===== config.mk =====
export PLATFORM = asap7
export DESIGN_NAME = load_store_unit
export DESIGN_NICKNAME = d
export VERILOG_FILES = /design/src/rtl/load_store_unit.sv
export SDC_FILE = /design/constraint.sdc
export NUM_CORES = 1
export LEC_CHECK = 0
export ABC_CLOCK_PERIOD_IN_PS = 270
export BUFFER_PORTS_ARGS = -buffer_cell BUFx4_ASAP7_75t_R
export CAP_MARGIN = 20
export CORE_MARGIN = 2
export CORE_UTILIZATION = 47
export CORNER = TC
export DETAILED_ROUTE_END_ITERATION = 8
export PLACE_DENSITY = 0.79
export SLEW_MARGIN = 20
export SYNTH_ARGS = -nofsm -noshare
export SYNTH_HDL_FRONTEND = slang
export SYNTH_SLANG_ARGS = --single-unit

===== constraint.sdc =====
# times in ps, capacitances in fF
create_clock -name clk_i -period 270 [get_ports clk_i]
set_clock_uncertainty 20 [all_clocks]
set_input_delay 54 -clock clk_i [delete_from_list [all_inputs] [get_ports clk_i]]
set_output_delay 54 -clock clk_i [all_outputs]
set_load 5 [all_outputs]

===== src/rtl/load_store_unit.sv =====
// ---------------------------------------------------------------------------
// load_store_unit
//
// Memory-side engine for load/store instructions. Decodes opcode/funct3 of
// the instruction handed over from EX, runs one req/ack data-memory bus
// cycle, and aligns plus sign/zero-extends read data into ddt_o. The
// pipeline stalls on busy_o until the access completes, faults on a
// misaligned address, or is aborted by the bus timeout.
//
// Parameters
//   TIMEOUT      max cycles mem_req_o stays high without mem_ack_i (>=1)
//
// Ports
//   clk_i        clock, all state updates on the rising edge
//   rst_i        synchronous reset, active-high
//   start_i      1-cycle request, sampled only while idle
//   inst_i       instruction: opcode = [6:0], funct3 = [14:12]
//   addr_i       effective byte address (ALU result)
//   wdata_in_i   store source (rs2), data in the low bits
//   busy_o       access in flight (pipeline stall)
//   done_o       1-cycle pulse, access completed successfully
//   ddt_o        aligned/extended load data, held until the next load
//   misalign_o   1-cycle pulse, misaligned access, no bus cycle issued
//   bus_err_o    1-cycle pulse, timeout expired, access aborted
//   mem_req_o    bus request, held until ack or timeout
//   mem_we_o     1 = store, 0 = load
//   mem_addr_o   word address {addr[31:2], 2'b00}
//   mem_wstrb_o  byte strobes for stores, zero otherwise
//   mem_wdata_o  store data replicated into its lane positions
//   mem_rdata_i  read word, sampled in the ack cycle
//   mem_ack_i    completion, ignored unless mem_req_o is high
// ---------------------------------------------------------------------------
module load_store_unit #(
  parameter int unsigned TIMEOUT = 16
) (
  input  logic        clk_i,
  input  logic        rst_i,
  input  logic        start_i,
  input  logic [31:0] inst_i,
  input  logic [31:0] addr_i,
  input  logic [31:0] wdata_in_i,
  output logic        busy_o,
  output logic        done_o,
  output logic [31:0] ddt_o,
  output logic        misalign_o,
  output logic        bus_err_o,
  output logic        mem_req_o,
  output logic        mem_we_o,
  output logic [31:0] mem_addr_o,
  output logic [3:0]  mem_wstrb_o,
  output logic [31:0] mem_wdata_o,
  input  logic [31:0] mem_rdata_i,
  input  logic        mem_ack_i
);

  // Counter only needs to hold 0 .. TIMEOUT-1.
  localparam int unsigned CNT_W = (TIMEOUT < 2) ? 1 : $clog2(TIMEOUT);

  localparam logic [1:0] ST_IDLE  = 2'd0;
  localparam logic [1:0] ST_REQ   = 2'd1;
  localparam logic [1:0] ST_RESP  = 2'd2;
  localparam logic [1:0] ST_FAULT = 2'd3;

  localparam logic [6:0] OP_LOAD  = 7'b0000011;
  localparam logic [6:0] OP_STORE = 7'b0100011;

  // Selects and extends the addressed byte/half of a read word.
  function automatic logic [31:0] load_align(input logic [2:0]  f3,
                                             input logic [1:0]  off,
                                             input logic [31:0] rd);
    logic [31:0] shifted;
    logic [15:0] half;
    shifted = rd >> {off, 3'b000};
    half    = off[1] ? rd[31:16] : rd[15:0];
    case (f3)
      3'b000:  load_align = {{24{shifted[7]}}, shifted[7:0]};
      3'b001:  load_align = {{16{half[15]}}, half};
      3'b010:  load_align = rd;
      3'b100:  load_align = {24'h000000, shifted[7:0]};
      3'b101:  load_align = {16'h0000, half};
      default: load_align = 32'h0000_0000;
    endcase
  endfunction

  // Byte strobes for a store of size f3[1:0] at byte offset off.
  function automatic logic [3:0] store_strb(input logic [2:0] f3,
                                            input logic [1:0] off);
    case (f3[1:0])
      2'b00:   store_strb = 4'b0001 << off;
      2'b01:   store_strb = off[1] ? 4'b1100 : 4'b0011;
      2'b10:   store_strb = 4'b1111;
      default: store_strb = 4'b0000;
    endcase
  endfunction

  // Replicates the store source so every lane carries it; strobes pick one.
  function automatic logic [31:0] store_data(input logic [2:0]  f3,
                                             input logic [31:0] wd);
    case (f3[1:0])
      2'b00:   store_data = {4{wd[7:0]}};
      2'b01:   store_data = {2{wd[15:0]}};
      2'b10:   store_data = wd;
      default: store_data = 32'h0000_0000;
    endcase
  endfunction

  logic [1:0]       state_q, state_d;
  logic [CNT_W-1:0] cnt_q, cnt_d;
  logic [2:0]       funct3_q, funct3_d;
  logic [1:0]       off_q, off_d;
  logic             is_load_q, is_load_d;
  logic             busy_q, busy_d;
  logic             done_q, done_d;
  logic             misalign_q, misalign_d;
  logic             bus_err_q, bus_err_d;
  logic             mem_req_q, mem_req_d;
  logic             mem_we_q, mem_we_d;
  logic [31:0]      mem_addr_q, mem_addr_d;
  logic [3:0]       mem_wstrb_q, mem_wstrb_d;
  logic [31:0]      mem_wdata_q, mem_wdata_d;
  logic [31:0]      ddt_q, ddt_d;

  logic [2:0]       funct3_s;
  logic             is_load_s;
  logic             is_store_s;
  logic             aligned_s;
  logic             unused_inst_s;

  assign funct3_s = inst_i[14:12];

  // Destination register and immediate bits are not needed here.
  assign unused_inst_s = ^{inst_i[31:15], inst_i[11:7]};

  // Decode: legal load/store opcode+funct3 and natural alignment of addr_i.
  always_comb begin
    is_load_s  = 1'b0;
    is_store_s = 1'b0;
    aligned_s  = 1'b0;
    if (inst_i[6:0] == OP_LOAD) begin
      case (funct3_s)
        3'b000, 3'b001, 3'b010, 3'b100, 3'b101: is_load_s = 1'b1;
        default:                                is_load_s = 1'b0;
      endcase
    end else if (inst_i[6:0] == OP_STORE) begin
      case (funct3_s)
        3'b000, 3'b001, 3'b010: is_store_s = 1'b1;
        default:                is_store_s = 1'b0;
      endcase
    end else begin
      is_load_s  = 1'b0;
      is_store_s = 1'b0;
    end
    case (funct3_s[1:0])
      2'b00:   aligned_s = 1'b1;
      2'b01:   aligned_s = ~addr_i[0];
      2'b10:   aligned_s = (addr_i[1:0] == 2'b00);
      default: aligned_s = 1'b0;
    endcase
  end

  // Next-state logic: FSM, timeout counter and all registered outputs.
  always_comb begin
    state_d     = state_q;
    cnt_d       = cnt_q;
    funct3_d    = funct3_q;
    off_d       = off_q;
    is_load_d   = is_load_q;
    busy_d      = 1'b0;
    done_d      = 1'b0;
    misalign_d  = 1'b0;
    bus_err_d   = 1'b0;
    mem_req_d   = mem_req_q;
    mem_we_d    = mem_we_q;
    mem_addr_d  = mem_addr_q;
    mem_wstrb_d = mem_wstrb_q;
    mem_wdata_d = mem_wdata_q;
    ddt_d       = ddt_q;

    case (state_q)
      ST_IDLE: begin
        if (start_i && (is_load_s || is_store_s)) begin
          funct3_d  = funct3_s;
          off_d     = addr_i[1:0];
          is_load_d = is_load_s;
          if (aligned_s) begin
            state_d     = ST_REQ;
            cnt_d       = {CNT_W{1'b0}};
            busy_d      = 1'b1;
            mem_req_d   = 1'b1;
            mem_we_d    = is_store_s;
            mem_addr_d  = {addr_i[31:2], 2'b00};
            mem_wstrb_d = is_store_s ? store_strb(funct3_s, addr_i[1:0]) : 4'b0000;
            mem_wdata_d = is_store_s ? store_data(funct3_s, wdata_in_i) : 32'h0000_0000;
          end else begin
            // No bus cycle for a misaligned access.
            state_d    = ST_FAULT;
            misalign_d = 1'b1;
          end
        end else begin
          state_d = ST_IDLE;
        end
      end

      ST_REQ: begin
        // Ack is checked first so it wins over a timeout in the same cycle.
        if (mem_ack_i) begin
          state_d     = ST_RESP;
          done_d      = 1'b1;
          mem_req_d   = 1'b0;
          mem_we_d    = 1'b0;
          mem_wstrb_d = 4'b0000;
          mem_wdata_d = 32'h0000_0000;
          if (is_load_q) begin
            ddt_d = load_align(funct3_q, off_q, mem_rdata_i);
          end else begin
            ddt_d = ddt_q;
          end
        end else if (cnt_q == CNT_W'(TIMEOUT - 1)) begin
          state_d     = ST_FAULT;
          bus_err_d   = 1'b1;
          mem_req_d   = 1'b0;
          mem_we_d    = 1'b0;
          mem_wstrb_d = 4'b0000;
          mem_wdata_d = 32'h0000_0000;
        end else begin
          cnt_d  = cnt_q + CNT_W'(1);
          busy_d = 1'b1;
        end
      end

      ST_RESP: begin
        state_d = ST_IDLE;
      end

      ST_FAULT: begin
        state_d = ST_IDLE;
      end

      default: begin
        state_d     = ST_IDLE;
        mem_req_d   = 1'b0;
        mem_we_d    = 1'b0;
        mem_wstrb_d = 4'b0000;
        mem_wdata_d = 32'h0000_0000;
      end
    endcase
  end

  // State and output registers with synchronous reset.
  always_ff @(posedge clk_i) begin
    if (rst_i) begin
      state_q     <= ST_IDLE;
      cnt_q       <= {CNT_W{1'b0}};
      funct3_q    <= 3'b000;
      off_q       <= 2'b00;
      is_load_q   <= 1'b0;
      busy_q      <= 1'b0;
      done_q      <= 1'b0;
      misalign_q  <= 1'b0;
      bus_err_q   <= 1'b0;
      mem_req_q   <= 1'b0;
      mem_we_q    <= 1'b0;
      mem_addr_q  <= 32'h0000_0000;
      mem_wstrb_q <= 4'b0000;
      mem_wdata_q <= 32'h0000_0000;
      ddt_q       <= 32'h0000_0000;
    end else begin
      state_q     <= state_d;
      cnt_q       <= cnt_d;
      funct3_q    <= funct3_d;
      off_q       <= off_d;
      is_load_q   <= is_load_d;
      busy_q      <= busy_d;
      done_q      <= done_d;
      misalign_q  <= misalign_d;
      bus_err_q   <= bus_err_d;
      mem_req_q   <= mem_req_d;
      mem_we_q    <= mem_we_d;
      mem_addr_q  <= mem_addr_d;
      mem_wstrb_q <= mem_wstrb_d;
      mem_wdata_q <= mem_wdata_d;
      ddt_q       <= ddt_d;
    end
  end

  assign busy_o      = busy_q;
  assign done_o      = done_q;
  assign misalign_o  = misalign_q;
  assign bus_err_o   = bus_err_q;
  assign mem_req_o   = mem_req_q;
  assign mem_we_o    = mem_we_q;
  assign mem_addr_o  = mem_addr_q;
  assign mem_wstrb_o = mem_wstrb_q;
  assign mem_wdata_o = mem_wdata_q;
  assign ddt_o       = ddt_q;

endmodule


==> results.cfg, run 1 <==
[run_status]
outcome = finished, violations left
violations = negative setup slack

[yosys]
ys_async_sr_fraction_pct = 0
synth-seq-cells = 116
synth_top_area_cell = DFFHQNx1
synth_area_leaders = DFFHQNx1 (39%), OA211x2 (9.4%), NAND2x1 (7.3%)
yosysTopAreaCellShare_pct = 38.5
synth.avg_cell_area_sq_um = 0.122
seq_area_frac_synth_pct = 38.5
syn_inst = 722
synthFlopType = DFFHQNx1
yosysWarnings = 1
synth_cell_types = 35
syn_area_sq_um = 87.8

[clocking]
htreeDepth = 4
cts.sinks = 116
cts_tree = done
clock_path_buffers = 2
cts_buffers = 17
clk_latency_ps = 84
clk_pin_slew_ps = 15
cts-root-buf = BUFx4

[critical_path]
reg2reg_from = state_q[0]$_SDFFE_PP0P_
slowest_stage = DFFHQNx1
endpoint_kind = flop
start_kind = flop
path_cells = AND3x4, NAND2x2, OR3x2, BUFx4, NAND2x1, OA211x2
worstSetupPathType = reg2reg
cp_max_fo = 7
reg2reg_slack_ps = -7
cp.arrival_ps = 327
cp-startpoint = state_q[0]$_SDFFE_PP0P_
slowest_delay_ps = 57
critPathRequiredTime_ps = 319

[routing]
routed_wl_microns = 2620
drt-initial-drc-count = 156
drcViolationCount = 0
routed-wl-m4_microns = 289
num_vias = 7740
highest_layer = M5
wl_m3_microns = 1210
vias_per_cell = 6.89
drt_first_pass_iters = 5
drt-m2-wl_microns = 944
ant_nets = 0
wl_per_cell_microns = 2.33

[die]
dieArea_sq_um = 312
dieHeight_microns = 17.7
core_area_sq_um = 184
die_w_microns = 17.7
rows = 50
start_util_pct = 47.8
ios = 238

[cells_and_area]
drive_above_1_share_pct = 54.3
layout_commonest_cell = BUFx4
areaGrowthSynthToFinish_pct = 42.4
fill_cells = 931
final_cell_mix = BUFx4 (210), INVx1 (116), DFFHQNx1 (116)
seq_area_sq_um = 33.8
diodes = 0
nets = 1144
fin_util_pct = 68.1
multi_input_area_sq_um = 45.7

[global_route]
grt_usage_pct = 9.46
grt.overflow.total = 0
grt_pass1_wl_microns = 3780
grt_max_degree = 44
grt_pass1_vias = 6992

[timing]
rsz0062_at_grt = yes
fin_crit_ps = 277
hold_slack_ps = 5.86
tns_ps = -123
hold_violations = 0
period_share_pct = 103
maxSlewHeadroom_pct = 71.2
setup_viol = 45
drv_slew = 0
fmax_ghz = 3.61
worstMarginPinSlew_ps = 92.2
fin_ws_ps = -7.28

[hold_path]
hp-start = addr_i[6]
min_path_type = in2reg

[placement]
port_buffers = 213
dpl.hpwl_microns = 1830
gp_routability_congestion = 0.584

[pwr]
cellLeakagePower_nw = 145
power_density_nw_per_um2 = 9970
ir_drop_mv = 4.48

[flow_run]
maxCapViolCount = 0
where the power goes:
group / internal, W / total (W) / switching (W)
Clock: 0.000391 / 0.000609 / 0.000218
Sequential: 0.000513 / 0.000513 / 0.000000388
Combinational: 0.0000759 / 0.000126 / 0.0000497
registers in the layout, indices dropped and copies added (netlist names), 2 cells and up:
signal / flops
cnt_q: 4
mem_wstrb_o: 4
ddt_o: 32
mem_wdata_o: 32
state_q: 2
off_q: 2
funct3_q: 3
mem_addr_o: 30
layer usage:
layer	global-route usage [%]	vias to the layer above
M1	-	3005
M2	20.4	3957
M3	17.5	613
M4	4.02	165
M5	4.54	0
M6	0	0
M7	0	-
worst max-delay path, delay by kind of cell, from the launching register on:
family / cells / cell delay, ps
and+or+nand+nor: 4 / 109
DFF: 1 / 57
buffers and inverters: 1 / 43
AOI/OAI and AO/OA: 1 / 30
worst paths after layout:
path	to	depth (start not counted)
max	mem_addr_o[5]$_SDFFE_PP0P_	6
min	mem_addr_o[6]$_SDFFE_PP0P_	3
max reg2reg	mem_addr_o[5]$_SDFFE_PP0P_	6
min reg2reg	is_load_q$_SDFFE_PP0P_	2
cell type report:
type	instances	share of cell area (%)
multi-input combinational	437	36.5
sequential	116	27.0
timing repair buffer	321	25.6
inverter	117	4.10
clock buffer	25	4.02
tap	100	2.33
clock inverter	5	0.315
tie	2	0.0699
kinds of logic (layout without fill, tap and decap cells):
family | count (synthesis) | in the layout | share of synthesized area (%)
AO/OA/AOI/OAI | 208 | 210 | 26.9
AND/OR/NAND/NOR | 226 | 227 | 23.2
flip-flops | 116 | 116 | 38.5
buffers and inverters | 171 | 468 | 11.3
other | 1 | 2 | 0.0498
cells in the mapped netlist, types with 2 or more instances:
master and n:
INVx1 117, DFFHQNx1 116, NAND2x1 73, OA211x2 71
AND2x2 54, AO21x1 44, AND3x1 40, BUFx2 39
NOR2x1 39, AO21x2 31, AO22x1 24, AO32x1 9
OA21x2 9, OR3x1 9, AO222x2 7, BUFx6f 6
AOI21x1 5, BUFx4f 5, BUFx3 3, OR4x1 3
AND4x1 2, AO211x2 2, OR5x1 2
through the flow:
| stage | instance area [sq um] | setup WS [ps] | cells | power (W) |
|---|---|---|---|---|
| 6_report | 125 | -7.28 | 1123 | 0.00125 |
| 5_1_grt | 125 | -13.5 | 1123 | 0.00127 |
| 4_1_cts | 122 | 0.0988 | 1102 | 0.00125 |
| 3_5_place_dp | 113 | -49.1 | 1028 | 0.000640 |
| 3_3_place_gp | 113 | -47.0 | 1028 | 0.000640 |
| 2_1_floorplan | 89.7 | -16.3 | 723 | 0.000585 |
what timing repair did:
| action | in CTS | in global routing |
|---|---|---|
| hold buffers | 40 | 0 |
| endpoints found under the setup margin | 32 | 109 |
| pin swaps | 1 | 24 |
| cloned | 4 | 4 |
| resized for setup | 5 | 29 |
| setup buffers | 0 | 17 |
| endpoints found under the hold margin | 40 | 0 |
(Power assumes the default switching activity.)
==> run 2, diff against run 1 <==
--- a/config.mk
+++ b/config.mk
@@ -5,14 +5,14 @@
 export SDC_FILE = /design/constraint.sdc
 export NUM_CORES = 1
 export LEC_CHECK = 0
-export ABC_CLOCK_PERIOD_IN_PS = 270
+export ABC_CLOCK_PERIOD_IN_PS = 340
 export BUFFER_PORTS_ARGS = -buffer_cell BUFx4_ASAP7_75t_R
 export CAP_MARGIN = 20
 export CORE_MARGIN = 2
-export CORE_UTILIZATION = 47
+export CORE_UTILIZATION = 51
 export CORNER = TC
 export DETAILED_ROUTE_END_ITERATION = 8
-export PLACE_DENSITY = 0.79
+export PLACE_DENSITY = 0.81
 export SLEW_MARGIN = 20
 export SYNTH_ARGS = -nofsm -noshare
 export SYNTH_HDL_FRONTEND = slang
==> constraint.sdc (replaced) <==
# times in ps, capacitances in fF
create_clock -name clk_i -period 340 [get_ports clk_i]
set_clock_uncertainty 20 [all_clocks]
set_input_delay 68 -clock clk_i [delete_from_list [all_inputs] [get_ports clk_i]]
set_output_delay 68 -clock clk_i [all_outputs]
set_load 5 [all_outputs]
==> results.cfg, run 2 (synthesized netlist as in run 1, its figures left out) <==
[clocking]
clk_latency_ps = 85
cts_buffers = 17
clock_path_buffers = 2
cts_tree = done
cts-root-buf = BUFx4
cts.sinks = 116
clk_pin_slew_ps = 15
htreeDepth = 4
post_cts_resized = 0

[routing]
wl_per_cell_microns = 2.20
drt_first_pass_iters = 4
ant_nets = 0
drt-initial-drc-count = 179
vias_per_cell = 6.87
num_vias = 7292
routed_wl_microns = 2330
drcViolationCount = 0

[cells_and_area]
drive_above_1_share_pct = 49.4
areaGrowthSynthToFinish_pct = 34.3
layout_commonest_cell = BUFx4
diodes = 0
fill_cells = 892
final_cell_mix = BUFx4 (214), INVx1 (117), DFFHQNx1 (116)
seq_area_sq_um = 33.8
multi_input_area_sq_um = 44.0
nets = 1087

[die]
rows = 48
start_util_pct = 51.9
dieArea_sq_um = 293
ios = 238
core_area_sq_um = 169
die_w_microns = 17.1
dieHeight_microns = 17.1

[pwr]
power_density_nw_per_um2 = 8400
p_clk_share_pct = 49.5
cellLeakagePower_nw = 131
p_comb_share_pct = 9.4
p_int_w = 0.000780
ir_drop_mv = 2.76
switching_share_pct = 21.2
p_sw_w = 0.000210
power_frac_seq_pct = 41.1

[critical_path]
cp.arrival_ps = 359
start_kind = flop
endpoint_kind = flop
cp_max_fo = 32
worstSetupPathType = reg2reg
critPathRequiredTime_ps = 388

[global_route]
grt.overflow.total = 0
grt_max_degree = 59
grt_pass1_wl_microns = 3520
grt_pass1_vias = 6635
grt_usage_pct = 9.32

[run_status]
outcome = completed

[timing]
rsz0062_at_grt = no
tns_ps = 0
fmax_ghz = 3.22
maxSlewHeadroom_pct = 46.2
drv_slew = 0
fin_ws_ps = 29.1
setup_viol = 0
worstMarginPinSlew_ps = 172
hold_slack_ps = 5.89
hold_violations = 0
fin_crit_ps = 311
period_share_pct = 91.4

[flow_run]
maxCapViolCount = 0

[hold_path]
min_path_type = in2reg

[placement]
dpl.hpwl_microns = 1770
gp_routability_congestion = 0.585
port_buffers = 213
place_ws_ps = 5.64
-- run 2: cell types whose count changed in the layout (fill, tap and decap cells not counted), moves of 4 or more --
cell	delta
BUFx4	+4
NAND2x2	-17
BUFx2	-12
BUFx12f	-4
NAND2x1	+17
BUFx3	-35
BUFx4f	-5
-- run 2: timing repair --
action,4_1_cts,5_1_grt
setup buffers,0,0
hold buffers,1,29
hold endpoints to repair,1,29
-- run 2: final timing paths --
kind / start / end / slack (ps) / cells past startpoint
setup / recovery: cnt_q[2]$_SDFFE_PP0P_ / mem_wdata_o[21]$_SDFFE_PP0P_ / 29 / 6
hold / removal: addr_i[11] / mem_addr_o[11]$_SDFFE_PP0P_ / 6 / 2
setup reg to reg: cnt_q[2]$_SDFFE_PP0P_ / mem_wdata_o[21]$_SDFFE_PP0P_ / 29 / 6
hold reg to reg: cnt_q[3]$_SDFFE_PP0P_ / cnt_q[3]$_SDFFE_PP0P_ / 42 / 1
-- run 2: cell type report --
| cell class | count | area share (%) |
|---|---|---|
| multi-input combinational | 434 | 37.3 |
| tie | 2 | 0.0742 |
| tap | 96 | 2.37 |
| clock inverter | 4 | 0.284 |
| clock buffer | 26 | 4.40 |
| timing repair buffer | 267 | 22.5 |
| sequential | 116 | 28.7 |
| inverter | 117 | 4.34 |
-- run 2: through the flow --
| step | cells | power (W) | utilization [%] | area, sq um |
|---|---|---|---|---|
| CTS | 1033 | 0.000988 | 68.4 | 116 |
| global route | 1062 | 0.00101 | 69.6 | 118 |
| global placement | 1002 | 0.000505 | 65.1 | 110 |
| finish | 1062 | 0.000990 | 69.6 | 118 |
| detailed placement | 1002 | 0.000505 | 65.1 | 110 |
| floorplan | 723 | 0.000463 | - | 87.9 |
-- run 2: metal layers --
| layer | vias to the layer above | wire length (microns) | share of wire [%] | global-route usage, % |
|---|---|---|---|---|
| M5 | 0 | 144 | 6.2 | 4.99 |
| M3 | 565 | 1030 | 44 | 16.4 |
| M1 | 2885 | - | - | - |
| M7 | - | 0 | 0 | 0 |
| M4 | 144 | 351 | 15 | 5.81 |
| M6 | 0 | 0 | 0 | 0 |
| M2 | 3698 | 804 | 34 | 19.0 |
-- run 2: power by group through the flow --
stage                     Sequential [W]  Clock (W)  Combinational (W)
after floorplan                 0.000419          0          0.0000439
after global placement          0.000419          0          0.0000855
after detailed placement        0.000419          0          0.0000860
after CTS                       0.000407   0.000494          0.0000865
after global routing            0.000407   0.000507          0.0000961
final                           0.000407   0.000490          0.0000926
-- run 2: worst max-delay path: stages, from the launching register on --
cell,delay (ps)
DFFHQNx1,61
OR4x1,45
NAND2x1,27
AO32x1,48
BUFx6f,39
AND3x1,33
AO21x2,17
